File: src/rtl/ir_fetch_unit.sv
// Instruction-fetch sequencer: reads NBYTES memory words (first word lands in the
// most significant slot), commits them atomically to ir_out and advances the PC.
module ir_fetch_unit #(
  parameter int DATA_W   = 8,
  parameter int ADDR_W   = 8,
  parameter int NBYTES   = 2,
  parameter int PC_RESET = 0,
  localparam int IR_W    = NBYTES * DATA_W,
  localparam int IDX_W   = (NBYTES > 1) ? $clog2(NBYTES) : 1
) (
  input  logic              clk,
  input  logic              reset,
  input  logic              start,
  input  logic              branch_valid,
  input  logic [ADDR_W-1:0] branch_addr,
  output logic [ADDR_W-1:0] mem_addr,
  output logic              mem_cs,
  input  logic [DATA_W-1:0] mem_rdata,
  input  logic              mem_ready,
  output logic [IR_W-1:0]   ir_out,
  output logic [ADDR_W-1:0] pc_out,
  output logic              busy,
  output logic              done,
  output logic [IDX_W-1:0]  byte_idx
);

  typedef enum logic [1:0] {IDLE, FETCH, DONE} state_t;

  state_t                         state, state_nxt;
  logic [ADDR_W-1:0]              pc;
  logic [NBYTES-1:0][DATA_W-1:0]  shadow, merged, ir_q;
  logic                           capture, last;

  // A branch outranks a ready word in the same cycle.
  assign capture = (state == FETCH) && mem_ready && !branch_valid;
  assign last    = (byte_idx == IDX_W'(NBYTES - 1));

  // Shadow with the current word merged in; also the value committed on the last word.
  for (genvar g = 0; g < NBYTES; g++) begin : g_word
    assign merged[g] = (capture && ((NBYTES - 1 - g) == int'(byte_idx))) ? mem_rdata : shadow[g];
  end

  always_ff @(posedge clk) begin
    if (reset) state <= IDLE;
    else       state <= state_nxt;
  end

  always_comb begin
    state_nxt = state;
    case (state)
      IDLE:    if (start) state_nxt = FETCH;
      FETCH: begin
        if (branch_valid)        state_nxt = IDLE;
        else if (capture && last) state_nxt = DONE;
      end
      DONE:    state_nxt = IDLE;
      default: state_nxt = IDLE;
    endcase
  end

  always_comb begin
    mem_cs = 1'b0;
    busy   = 1'b0;
    done   = 1'b0;
    case (state)
      FETCH: begin
        mem_cs = 1'b1;
        busy   = 1'b1;
      end
      DONE: begin
        busy = 1'b1;
        done = 1'b1;
      end
      default: ;
    endcase
  end

  always_ff @(posedge clk) begin
    if (reset) begin
      pc       <= ADDR_W'(PC_RESET);
      byte_idx <= '0;
      shadow   <= '0;
      ir_q     <= '0;
    end else begin
      shadow <= merged;
      if (branch_valid) pc <= branch_addr;
      else if (capture) pc <= pc + 1'b1;
      if ((state == IDLE && start) || (state == FETCH && branch_valid) || (capture && last))
        byte_idx <= '0;
      else if (capture)
        byte_idx <= byte_idx + 1'b1;
      if (capture && last) ir_q <= merged;
    end
  end

  assign mem_addr = pc;
  assign pc_out   = pc;
  assign ir_out   = ir_q;

endmodule

File: config.mk
export PLATFORM = ihp-sg13g2
export DESIGN_NAME = ir_fetch_unit
export DESIGN_NICKNAME = d
export VERILOG_FILES = /design/src/rtl/ir_fetch_unit.sv
export SDC_FILE = /design/constraint.sdc
export NUM_CORES = 1
export LEC_CHECK = 0
export ABC_AREA = 1
export BUFFER_PORTS_ARGS = -buffer_cell sg13g2_buf_2
export CAP_MARGIN = 15
export CELL_PAD_IN_SITES_DETAIL_PLACEMENT = 2
export CELL_PAD_IN_SITES_GLOBAL_PLACEMENT = 2
export CORE_AREA = 22 22 126 129
export CTS_CLUSTER_DIAMETER = 40
export DETAILED_ROUTE_END_ITERATION = 10
export DIE_AREA = 0 0 148 151
export GPL_TIMING_DRIVEN = 0
export PLACE_DENSITY_LB_ADDON = 0.1
export SLEW_MARGIN = 20
export SYNTH_ARGS = -nofsm -noshare
export SYNTH_HDL_FRONTEND = slang
export SYNTH_SLANG_ARGS = --single-unit
File: constraint.sdc
create_clock -name clk -period 1 [get_ports clk]
set_clock_uncertainty 0.2 [all_clocks]
set_input_delay 0.05 -clock clk [delete_from_list [all_inputs] [get_ports clk]]
set_output_delay 0.05 -clock clk [all_outputs]
set_load 0.01 [all_outputs]
== After elaboration in Yosys (flattened, before gate mapping) ==
Index checks and enable logic that the tools add are counted.

* Register bits after elaboration: 43
* Input port bits: 21
* Output and inout port bits: 36

* Add/subtract/negate cells: 2
* Eq/ne operators: 4
* Multiplexer cells: 11
* Bitwise logic cells: 1
* Reduce and logical (&&, ||, !) cells: 14

{| class="wikitable"
|+ Operators by type and width
! cell !! count
|-
| 8-bit two-way mux || 4
|-
| 8-bit by 1-bit adder with 8-bit output, second input constant || 1
|-
| 1-bit logical AND || 6
|-
| 2-bit two-way mux || 3
|-
| 2-bit one-hot mux with 2 select lines || 1
|-
| 2-bit OR reduction || 2
|-
| 1-bit two-way mux || 3
|-
| 3-bit by 2-bit != test with 1-bit output, second input constant || 1
|-
| 2-bit by 1-bit equality test with 1-bit output, second input constant || 1
|-
| 2-bit equality test, second input constant || 1
|-
| 2-bit zero test || 1
|-
| 1-bit logical OR || 2
|-
| 2-bit != test, second input constant || 1
|-
| 2-bit AND reduction || 1
|-
| 2-bit nonzero test || 1
|-
| 1-bit adder, second input constant || 1
|-
| 1-bit zero test || 1
|-
| 1-bit inverter || 1
|}

== Depth between registers and ports, before layout ==
Gate-level depths: netlist (run 1).

* Depth in word-level cells: 7
* Mapped depth: 8
* Depth with buffers taken out: 8

== Least setup slack after synthesis (run 1) ==
No wires, ideal clock.

* Kind: register to register
* Start point: register pc[0], in the netlist mem_addr[0]
* End point: register pc[7], in the netlist mem_addr[7]
* Data arrival time: 0.824 ns
* Data required time: 0.676 ns
* Slack: -0.148 ns
* Stages on the path, launching flop included: 7
* Buffers on the path: 0
* Clock period less this slack: 1.148 ns
* Cell sequence: dfrbpq_1 > nand3_1 > nor3_2 > nand3_1 > nand2b_1 > nand3_1 > a21oi_1

* Word-level cells in the longest chain between the ends: 3

{| class="wikitable"
|+ Ends and longest elaborated chain
! element !! RTL line !! source
|-
| from (decl) || 30 || <nowiki>logic [ADDR_W-1:0] pc;</nowiki>
|-
| from (signal assigned) || 80 || <nowiki>pc <= ADDR_W'(PC_RESET);</nowiki>
|-
| from (signal assigned) || 86 || <nowiki>if (branch_valid) pc <= branch_addr;</nowiki>
|-
| from (signal assigned) || 87 || <nowiki>else if (capture) pc <= pc + 1'b1;</nowiki>
|-
| 8-bit by 1-bit adder with 8-bit output || 87 ||
|-
| 8-bit two-way mux || 87 ||
|-
| 8-bit two-way mux || 86 ||
|}

No other way between the ends. The select of a mux whose other input is x is not followed.
A chain may end at the register's enable or synchronous reset.

== Final worst setup path (run 1) ==
* Start point: register state[0]
* End point: register shadow[10] (netlist name)

* Word-level cells in the longest chain between the ends: 5

{| class="wikitable"
|+ Ends and longest elaborated chain
! element !! RTL line !! source
|-
| from (decl) || 29 || <nowiki>state_t state, state_nxt;</nowiki>
|-
| from (signal assigned) || 45 || <nowiki>else state <= state_nxt;</nowiki>
|-
| 2-bit by 1-bit equality test with 1-bit output || 35 || <nowiki>assign capture = (state == FETCH) && mem_ready && !branch_valid;</nowiki>
|-
| 1-bit logical AND (2 in series) || 35 ||
|-
| 1-bit logical AND || 40 || <nowiki>assign merged[g] = (capture && ((NBYTES - 1 - g) == int'(byte_idx))) ? mem_rdata : shadow[g];</nowiki>
|-
| 8-bit two-way mux || 40 ||
|-
| to (signal assigned) || 85 || <nowiki>shadow <= merged;</nowiki>
|-
| to (decl) || 31 || <nowiki>logic [NBYTES-1:0][DATA_W-1:0] shadow, merged, ir_q;</nowiki>
|}

No other way between the ends.

==> results of run 1 <==
==> layer usage <==
metal / up-vias / global-route usage (%) / part of all wire (%)
Metal2: 748 / 13.9 / 56
Metal5: - / 0 / 0
Metal1: 937 / - / -
Metal4: 0 / 0 / 0.24
Metal3: 2 / 8.62 / 43
==> synthesized netlist by cell type (2+ instances only) <==
library cell	count	area, µm²
nand2b_1	5	45.4
nor2_1	7	50.8
nand2_1	25	181
nand3_1	17	154
o21ai_1	11	99.8
nand2_2	5	54.4
dfrbpq_1	35	1710
nor3_2	2	32.7
a21oi_1	34	308
inv_1	14	76.2
inv_2	2	14.5
a22oi_1	7	75.9
buf_1	14	102
buf_8	2	47.2
==> critical path, delay by kind of cell (launching register included) <==
family                 cells  cell delay (ns)
DFF                        1             0.21
AOI/OAI and AO/OA          1             0.09
buffers and inverters      5             0.33
and+or+nand+nor            3             0.27
==> worst max path at each step <==
stage	cells after the start	endpoint	slack [ns]
detailed placement	8	ir_out[5]	-0.56
global route	9	mem_addr[0]	-0.31
global placement	8	byte_idx	-0.31
finish	9	shadow[10]	-0.23
floorplan	6	mem_addr[7]	-0.14
CTS	9	shadow[12]	-0.25
==> state kept, by name (all words and copies together) (netlist names) <==
| signal | cells |
|---|---|
| byte_idx | 1 |
| state | 2 |
| mem_addr | 8 |
| shadow | 8 |
| ir_out | 16 |
==> what timing repair did <==
| item | 4_1_cts | 5_1_grt |
|---|---|---|
| setup endpoints to repair | 36 | 38 |
| gates resized for setup | 41 | 13 |
| hold endpoints to repair | 26 | 7 |
| setup buffers | 30 | 6 |
| pin swaps | 24 | 19 |
==> final cells by class <==
class	instances	area, µm²
inverters	17	109
fillers	744	6080
plain buffers	17	185
tie cells	35	254
repair buffers	113	1280
clock inverters	5	27.2
flip-flops and latches	35	1720
clock buffers	11	145
multi-input cells	118	1170
==> power by group through the flow <==
stage | sequential, µW | combinational (µW) | clock (µW)
floorplan | 1970 | 87.9 | 0
global placement | 1970 | 177 | 0
detailed placement | 1970 | 183 | 0
CTS | 1940 | 250 | 766
global route | 1940 | 288 | 827
finish | 1940 | 258 | 736
==> cell families after synthesis <==
family                 Yosys count
AOI/OAI and AO/OA               53
buffers and inverters           35
DFF                             35
other                            1
and+or+nand+nor                 65
==> per-stage QoR <==
stage                     setup slack [ns]  setup TNS, ns  std cells  util [%]
after global placement              -0.312          -9.17        278      34.9
final                               -0.228          -6.54        351      44.6
after floorplan                     -0.135          -2.74        223         -
after CTS                           -0.246          -7.24        348      43.9
after global routing                -0.311          -9.33        351      44.6
after detailed placement            -0.561         -13.99        286      35.4
==> run summary, run 1 <==
Status: finished, violations left
Failing checks: negative hold slack, negative setup slack
Vias per cell: 4.81
Setup crit end kind: flip-flop
TritonCTS clock tree: built
Residual DRC: 0
Antenna violations before repair: 0
Post-DP HPWL: 6.16 mm
Share of layout cells above drive strength 1: 36.2%
Root Driver: buf_4
Initial drt markers: 69
# nets final: 367
R2r startpoint: state[0]
Part of the power in the clock network: 25.1%
Detail Route Antenna Nets: 0
Final hold vios: 9
First-pass GRT wire length: 13.2 mm
Highest-count cells in the layout ignoring fill and taps: buf_2 (64), buf_1 (38), tiehi (35)
Routed vias: 1687
Post-synthesis cell count: 189
I/O Buffers: 55
Max-fanout violation count: 0
Seq/Total Area, Yosys: 56.2%
R2R setup slack: -0.23 ns
Max_slew headroom: 89.9%
Compound-Gate Fraction of Synth Area: 16.3%
WL Metal2: 4.80 mm
Vias in the first global route: 1982
Commonest non-fill, non-tap cell in the layout: buf_2
Critical Path AT: 1.12 ns
TritonCTS buffer count: 9
Area after DPL: 3880 µm²
Die Wd: 148 µm
Crit path max fanout: 8
Reg2reg end: shadow[10]
Crit path cell chain: inv_4 > nor3_2 > nand2_2 > buf_4 > inv_4 > buf_4 > buf_8 > nand3_1 > a21oi_1
Period minus WS final: 1.23 ns
CTS sink count: 35
Worst r2r path cells: 9
Sw Share: 17.4%
Netlist cell types: 23
RSZ-0062 raised after global routing: true
Clk buf depth: 2
Hold Path End: mem_addr[0]
Ys flop type: dfrbpq_1
Comb power frac: 8.8%
DRT Pass-1 Iters: 4
Post-synthesis mux area share: 0%
Simple-Gate Fraction of Synth Area: 18.3%
Grt total ovfl: 0
Metal3 wire length: 3.69 mm
Warnings from Yosys: 1
Worst Tran Pin Value: 0.254 ns
Slowest stage delay, CP: 0.21 ns
Origin of the worst setup path: state[0]
Max-cap violations: 0
Mean area per synthesized cell: 16.1 µm²
Tapcells: 0
Placement Rows: 28
All-Layer GR Usage: 5.45%
WL per Instance: 24.2 µm
Core footprint: 11000 µm²
Post-route cell area: 4890 µm²
Final setup viols: 36
Worst skew pair latency: 0.22 ns
IO Count: 57
Hold Path Class: primary input to flip-flop
Final period utilization: 123%
Post-synthesis xor/xnor area fraction: 0%
CTS clk-pin slew, worst paths: 0.04 ns
Die area: 22300 µm²
Max IR drop VDD: 5.29 mV
Startpoint class of the critical path: flip-flop
Fin worst setup slack: -0.228 ns
Worst hold slack: -0.0629 ns
Area delta synth->final: 60.3%
Sequential Power Share: 66.2%
Mapped Area: 3050 µm²
Min-delay src: branch_valid
Hold Path Depth: 4
Post-Route WL: 8.51 mm
CTS Hold Bufs: 18
Largest net degree at the start of global routing: 9
Leak: 0.403 µW
Seq cells post-synth: 35
Die Ht: 151 µm
Internal: 2430 µW
Gpl congestion: 0.519
Total Power: 2940 µW
Worst EP required: 0.89 ns
Pwr Density: 600 nW/µm²
Main combinational cell family by area after synthesis: simple AND/OR/NAND/NOR gates
Metal4 wire len: 20 µm
Max-slew violation count: 0
Critical path's slowest cell: dfrbpq_2
Path type of the worst setup path: flip-flop to flip-flop
Antenna Cells: 0
Sw Pwr: 512 µW
Starting density of the core: 27.8%
FMAX: 814 MHz
H-tree Lvls: 3
Note: power is estimated with default switching activity, not from simulation.
==> run 2: changes to the inputs <==
--- a/config.mk
+++ b/config.mk
@@ -11,6 +11,7 @@
 export CELL_PAD_IN_SITES_DETAIL_PLACEMENT = 2
 export CELL_PAD_IN_SITES_GLOBAL_PLACEMENT = 2
 export CORE_AREA = 22 22 126 129
+export CTS_BUF_LIST = sg13g2_buf_8
 export CTS_CLUSTER_DIAMETER = 40
 export DETAILED_ROUTE_END_ITERATION = 10
 export DIE_AREA = 0 0 148 151
==> run summary, run 2 (synthesized netlist as in run 1, its figures left out) <==
Area after DPL: 3880 µm² (unchanged)
RSZ-0062 raised after global routing: true
Residual DRC: 0 (unchanged)
Detail Route Antenna Nets: 0 (unchanged)
Vias per cell: 4.86 (+1.0%)
Max-fanout violation count: 0 (unchanged)
Placement Rows: 28 (unchanged)
Crit path cell chain: inv_4 > nor3_2 > nand2_2 > buf_4 > inv_4 > buf_4 > buf_8 > nand3_1 > a21oi_2
Period minus WS final: 1.26 ns (+0.0291 ns)
Antenna violations before repair: 0 (unchanged)
H-tree Lvls: 3 (unchanged)
Worst Tran Pin Value: 0.249 ns (-0.00566 ns)
Failing checks: negative hold slack, negative setup slack
Grt total ovfl: 0 (unchanged)
TritonCTS buffer count: 9 (unchanged)
Max-slew violation count: 0 (unchanged)
CTS sink count: 35 (unchanged)
Critical path's top delay family: buffers and inverters
Vias in the first global route: 1989 (+0.35%)
FILL cells: 731 (-1.7%)
Startpoint class of the critical path: flip-flop
Initial drt markers: 69 (unchanged)
Clk buf depth: 2 (unchanged)
CTS clk-pin slew, worst paths: 0.03 ns (about the same)
WP buf/inv: 5 (unchanged)
Post-DP HPWL: 6.16 mm (unchanged)
Min-delay src: branch_valid
WL per Instance: 24.7 µm (+1.9%)
DRT Pass-1 Iters: 3 (-1)
Worst hold slack: -0.00221 ns (+0.0607 ns)
Crit path max fanout: 8 (unchanged)
I/O Buffers: 55 (unchanged)
Max IR drop VDD: 7.30 mV (+38%)
Highest-count cells in the layout ignoring fill and taps: buf_2 (61), buf_1 (38), tiehi (35)
Fin worst setup slack: -0.257 ns (-0.0291 ns)
Final hold vios: 1 (-8)
Area delta synth->final: 63.6%
Largest net degree at the start of global routing: 9 (unchanged)
Hold Path Class: primary input to flip-flop
Critical path's slowest cell: dfrbpq_2
Critical Path AT: 1.10 ns (-0.02 ns)
Critical path depth: 9 (unchanged)
Core footprint: 11000 µm² (unchanged)
Die Wd: 148 µm (unchanged)
Dpl ws: -0.561 ns (unchanged)
Antenna Cells: 0 (unchanged)
Slowest stage delay, CP: 0.20 ns (about the same)
Origin of the worst setup path: state[0]
Hold Path Depth: 4 (unchanged)
Commonest non-fill, non-tap cell in the layout: buf_2
R2r startpoint: state[0]
Setup crit end kind: flip-flop
Total Power: 3320 µW (+13%)
Leak: 0.401 µW (-0.34%)
Tapcells: 0 (unchanged)
Worst EP required: 0.84 ns (-0.05 ns)
Max_slew headroom: 90.1% (+0.23 points)
First-pass GRT wire length: 13.4 mm (+1.7%)
TritonCTS clock tree: built
Status: finished, violations left
Routed vias: 1709 (+1.3%)
Max-cap violations: 0 (unchanged)
IO Count: 57 (unchanged)
Final setup viols: 35 (-2.8%)
Worst r2r path cells: 9 (unchanged)
Path type of the worst setup path: flip-flop to flip-flop
FMAX: 795 MHz (-2.3%)
Post-route cell area: 4990 µm² (+2.0%)
Worst skew pair latency: 0.17 ns (-0.05 ns)
Die Ht: 151 µm (unchanged)
Final period utilization: 126% (+2.9 points)
Max FFs per register: 16 (unchanged)
Root Driver: buf_8
Post-Route WL: 8.69 mm (+2.2%)
Gpl congestion: 0.519 (unchanged)
Pwr Density: 666 nW/µm² (+11%)
Starting density of the core: 27.8% (unchanged)
Final core utilization: 45.5% (+0.91 points)
Share of layout cells above drive strength 1: 36.1% (-0.10 points)
Die area: 22300 µm² (unchanged)
All-Layer GR Usage: 5.56% (+0.10 points)
# nets final: 368 (+0.27%)
==> run 2: cell count changes in the layout (fill, tap and decap cells not counted) <==
cell,change
buf_4,-7
inv_1,+2
a21oi_1,-1
buf_8,+9
buf_2,-3
a21oi_2,+1
==> run 2: power by group <==
group | internal (µW) | switching, µW | total [µW]
Clock | 681 | 429 | 1110
Combinational | 131 | 129 | 261
Sequential | 1930 | 16.9 | 1950
Total | 2750 | 575 | 3320
==> run 2: final cells by class <==
class / count / area [µm²] / area share, %
clock buffer: 9 / 212 / 4.25
clock inverter: 7 / 38.1 / 0.763
inverter: 17 / 109 / 2.18
tie: 35 / 254 / 5.09
sequential: 35 / 1720 / 34.5
multi-input combinational: 118 / 1170 / 23.5
buffer: 17 / 185 / 3.71
timing repair buffer: 114 / 1300 / 26.0
==> run 2: timing repair <==
item                                    4_1_cts  5_1_grt
hold buffers                                 18        0
endpoints found under the setup margin       35       36
setup buffers                                28       10
endpoints found under the hold margin        26        0
pin swaps                                    22       22
gates resized for setup                      39       15
==> run 2: path summary, 6_finish.rpt <==
kind                               endpoint  slack [ns]
worst max-delay path             shadow[10]       -0.26
worst min-delay path            mem_addr[0]      -0.002
worst max register to register   shadow[10]       -0.26
worst min register to register   ir_out[12]        0.09
==> run 2: stage by stage <==
stage,setup TNS (ns),instances
finish,-7.00,352
global route,-9.20,352
CTS,-7.03,346
detailed placement,-13.99,286
global placement,-9.17,278
floorplan,-2.74,223
==> run 2: layer usage <==
layer   track usage, %  wire [µm]
Metal5               0          0
Metal4               0          0
Metal3            8.60       3750
Metal2            14.4       4950
==> run 2: worst min-delay path, stage by stage <==
cell and delay (ns):
buf_2 0.08, nor2_2 0.09, nand2_2 0.04, a21oi_1 0.06
==> run 3: changes to the inputs <==
--- a/config.mk
+++ b/config.mk
@@ -17,6 +17,7 @@
 export DIE_AREA = 0 0 148 151
 export GPL_TIMING_DRIVEN = 0
 export PLACE_DENSITY_LB_ADDON = 0.1
+export SKIP_CTS_REPAIR_TIMING = 1
 export SLEW_MARGIN = 20
 export SYNTH_ARGS = -nofsm -noshare
 export SYNTH_HDL_FRONTEND = slang
==> constraint.sdc (replaced) <==
create_clock -name clk -period 1 [get_ports clk]
set_clock_uncertainty 0.2 [all_clocks]
set_input_delay 0.05 -clock clk [delete_from_list [all_inputs] [get_ports clk]]
set_output_delay 0.05 -clock clk [all_outputs]
set_load 0.02 [all_outputs]
==> run summary, run 3 (synthesized netlist as in run 1, its figures left out) <==
Status: finished, violations left
Failing checks: negative hold slack, negative setup slack
Metal3 usage: 8.21% (-0.39 points)
Share of layout cells above drive strength 1: 34.0% (-2.1 points)
Largest net degree at the start of global routing: 9 (unchanged)
Critical path's top delay family: buffers and inverters
Path type of the worst setup path: flip-flop to flip-flop
CTS clk-pin slew, worst paths: 0.03 ns (about the same)
Area after DPL: 3900 µm² (+0.42%)
Placement Rows: 28 (unchanged)
Antenna violations before repair: 0 (unchanged)
Antenna Cells: 0 (unchanged)
Max-cap violations: 0 (unchanged)
Worst EP required: 0.85 ns (about the same)
Period minus WS final: 1.28 ns (+0.0199 ns)
Root Driver: buf_8
Max-slew violation count: 0 (unchanged)
Post-route cell area: 4940 µm² (-1.1%)
Hold Path Class: primary input to flip-flop
Residual DRC: 0 (unchanged)
Core footprint: 11000 µm² (unchanged)
Crit path max fanout: 7 (-1)
Final period utilization: 128% (+2.0 points)
Final setup viols: 35 (unchanged)
Worst Tran Pin Value: 0.224 ns (-0.0243 ns)
Initial drt markers: 42 (-39%)
Highest-count cells in the layout ignoring fill and taps: buf_2 (60), buf_1 (35), tiehi (35)
Max_slew headroom: 91.0% (+0.97 points)
# nets final: 363 (-1.4%)
RSZ-0062 raised after global routing: true
Final hold vios: 3 (+2)
Leak: 0.397 µW (-1.0%)
Grt total ovfl: 0 (unchanged)
Global routing usage on Metal4: 0% (unchanged)
CTS sink count: 35 (unchanged)
Startpoint class of the critical path: flip-flop
Crit path cell chain: inv_4 > nor3_2 > nand2_2 > nor2_2 > buf_2 > buf_8 > buf_16 > buf_1 > a21oi_1
Max IR drop VDD: 8.69 mV (+19%)
Dpl cells: 286 (unchanged)
WP buf/inv: 5 (unchanged)
Critical Path AT: 1.13 ns (+0.03 ns)
H-tree Lvls: 3 (unchanged)
Total Power: 3340 µW (+0.36%)
Detail Route Antenna Nets: 0 (unchanged)
Non-Filler Instances: 347 (-1.4%)
Post-DP HPWL: 6.19 mm (+0.41%)
Vias in the first global route: 1810 (-9.0%)
All-Layer GR Usage: 5.07% (-0.49 points)
WL per Instance: 24.6 µm (-0.37%)
IO Count: 57 (unchanged)
Starting density of the core: 27.8% (unchanged)
Die Wd: 148 µm (unchanged)
Max-fanout violation count: 0 (unchanged)
Gpl congestion: 0.507 (-2.3%)
Area delta synth->final: 61.9%
Setup crit end kind: flip-flop
First-pass GRT wire length: 12.2 mm (-8.9%)
Clk buf depth: 2 (unchanged)
DRT Pass-1 Iters: 4 (+1)
Slowest stage delay, CP: 0.20 ns (about the same)
Tapcells: 0 (unchanged)
Max FFs per register: 16 (unchanged)
TritonCTS buffer count: 9 (unchanged)
Die Ht: 151 µm (unchanged)
Dpl ws: -0.583 ns (-0.0220 ns)
Post-Route WL: 8.54 mm (-1.8%)
Worst hold slack: -0.0673 ns (-0.0651 ns)
Commonest non-fill, non-tap cell in the layout: buf_2
Die area: 22300 µm² (unchanged)
Critical path's slowest cell: dfrbpq_2
Pwr Density: 675 nW/µm² (+1.4%)
FMAX: 783 MHz (-1.6%)
Fin worst setup slack: -0.277 ns (-0.0199 ns)
I/O Buffers: 55 (unchanged)
Routed vias: 1677 (-1.9%)
Most used routing layer: Metal2
TritonCTS clock tree: built
Worst skew pair latency: 0.17 ns (about the same)
Vias per cell: 4.83 (-0.46%)
Metal2 Use GR: 12.6% (-1.8 points)
-- run 3: changes by cell type in the layout (fill, tap and decap cells not counted), sizes merged --
cell / before / now
buf: 122 / 117
-- run 3: metrics by stage --
stage                     hold slack [ns]  utilization [%]  TNS, ns
after floorplan                   -0.0511                -    -2.78
after global placement             0.0368             35.0    -7.92
after detailed placement          0.00947             35.5   -13.12
after CTS                          -0.180             37.8   -13.79
after global routing              -0.0611             45.0   -10.54
final                             -0.0673             45.0    -7.73
-- run 3: path summary, 6_finish.rpt --
| check | startpoint | endpoint | slack [ns] | cells past startpoint |
|---|---|---|---|---|
| min | branch_valid | state[0] | -0.07 | 4 |
| max | state[0] | ir_out[11] | -0.28 | 9 |
| max reg2reg | state[0] | ir_out[11] | -0.28 | 9 |
| min reg2reg | shadow[15] | ir_out[15] | 0.09 | 2 |
-- run 3: power by group --
group          internal [µW]  switching, µW
combinational            127            138
clock                    682            435
sequential              1930           18.0
total                   2740            591
-- run 3: layout make-up --
type	count	area (µm²)
plain buffers	17	194
clock buffers	9	212
clock inverters	7	38.1
fillers	761	6030
inverters	17	109
multi-input cells	118	1140
flip-flops and latches	35	1720
tie cells	35	254
repair buffers	109	1260
-- run 3: worst reg2reg max path: cells and delay by family (launching register included) --
kind / cells / stage delay [ns]
buf+inv: 5 / 0.36
simple gates: 3 / 0.34
flops: 1 / 0.20
compound gates: 1 / 0.07
-- run 3: per-layer routing --
metal | routed length, µm | vias to the layer above | part of all wire [%]
Metal5 | 0 | - | 0
Metal4 | 17 | 0 | 0.20
Metal3 | 3730 | 4 | 44
Metal2 | 4800 | 735 | 56
Metal1 | - | 938 | -
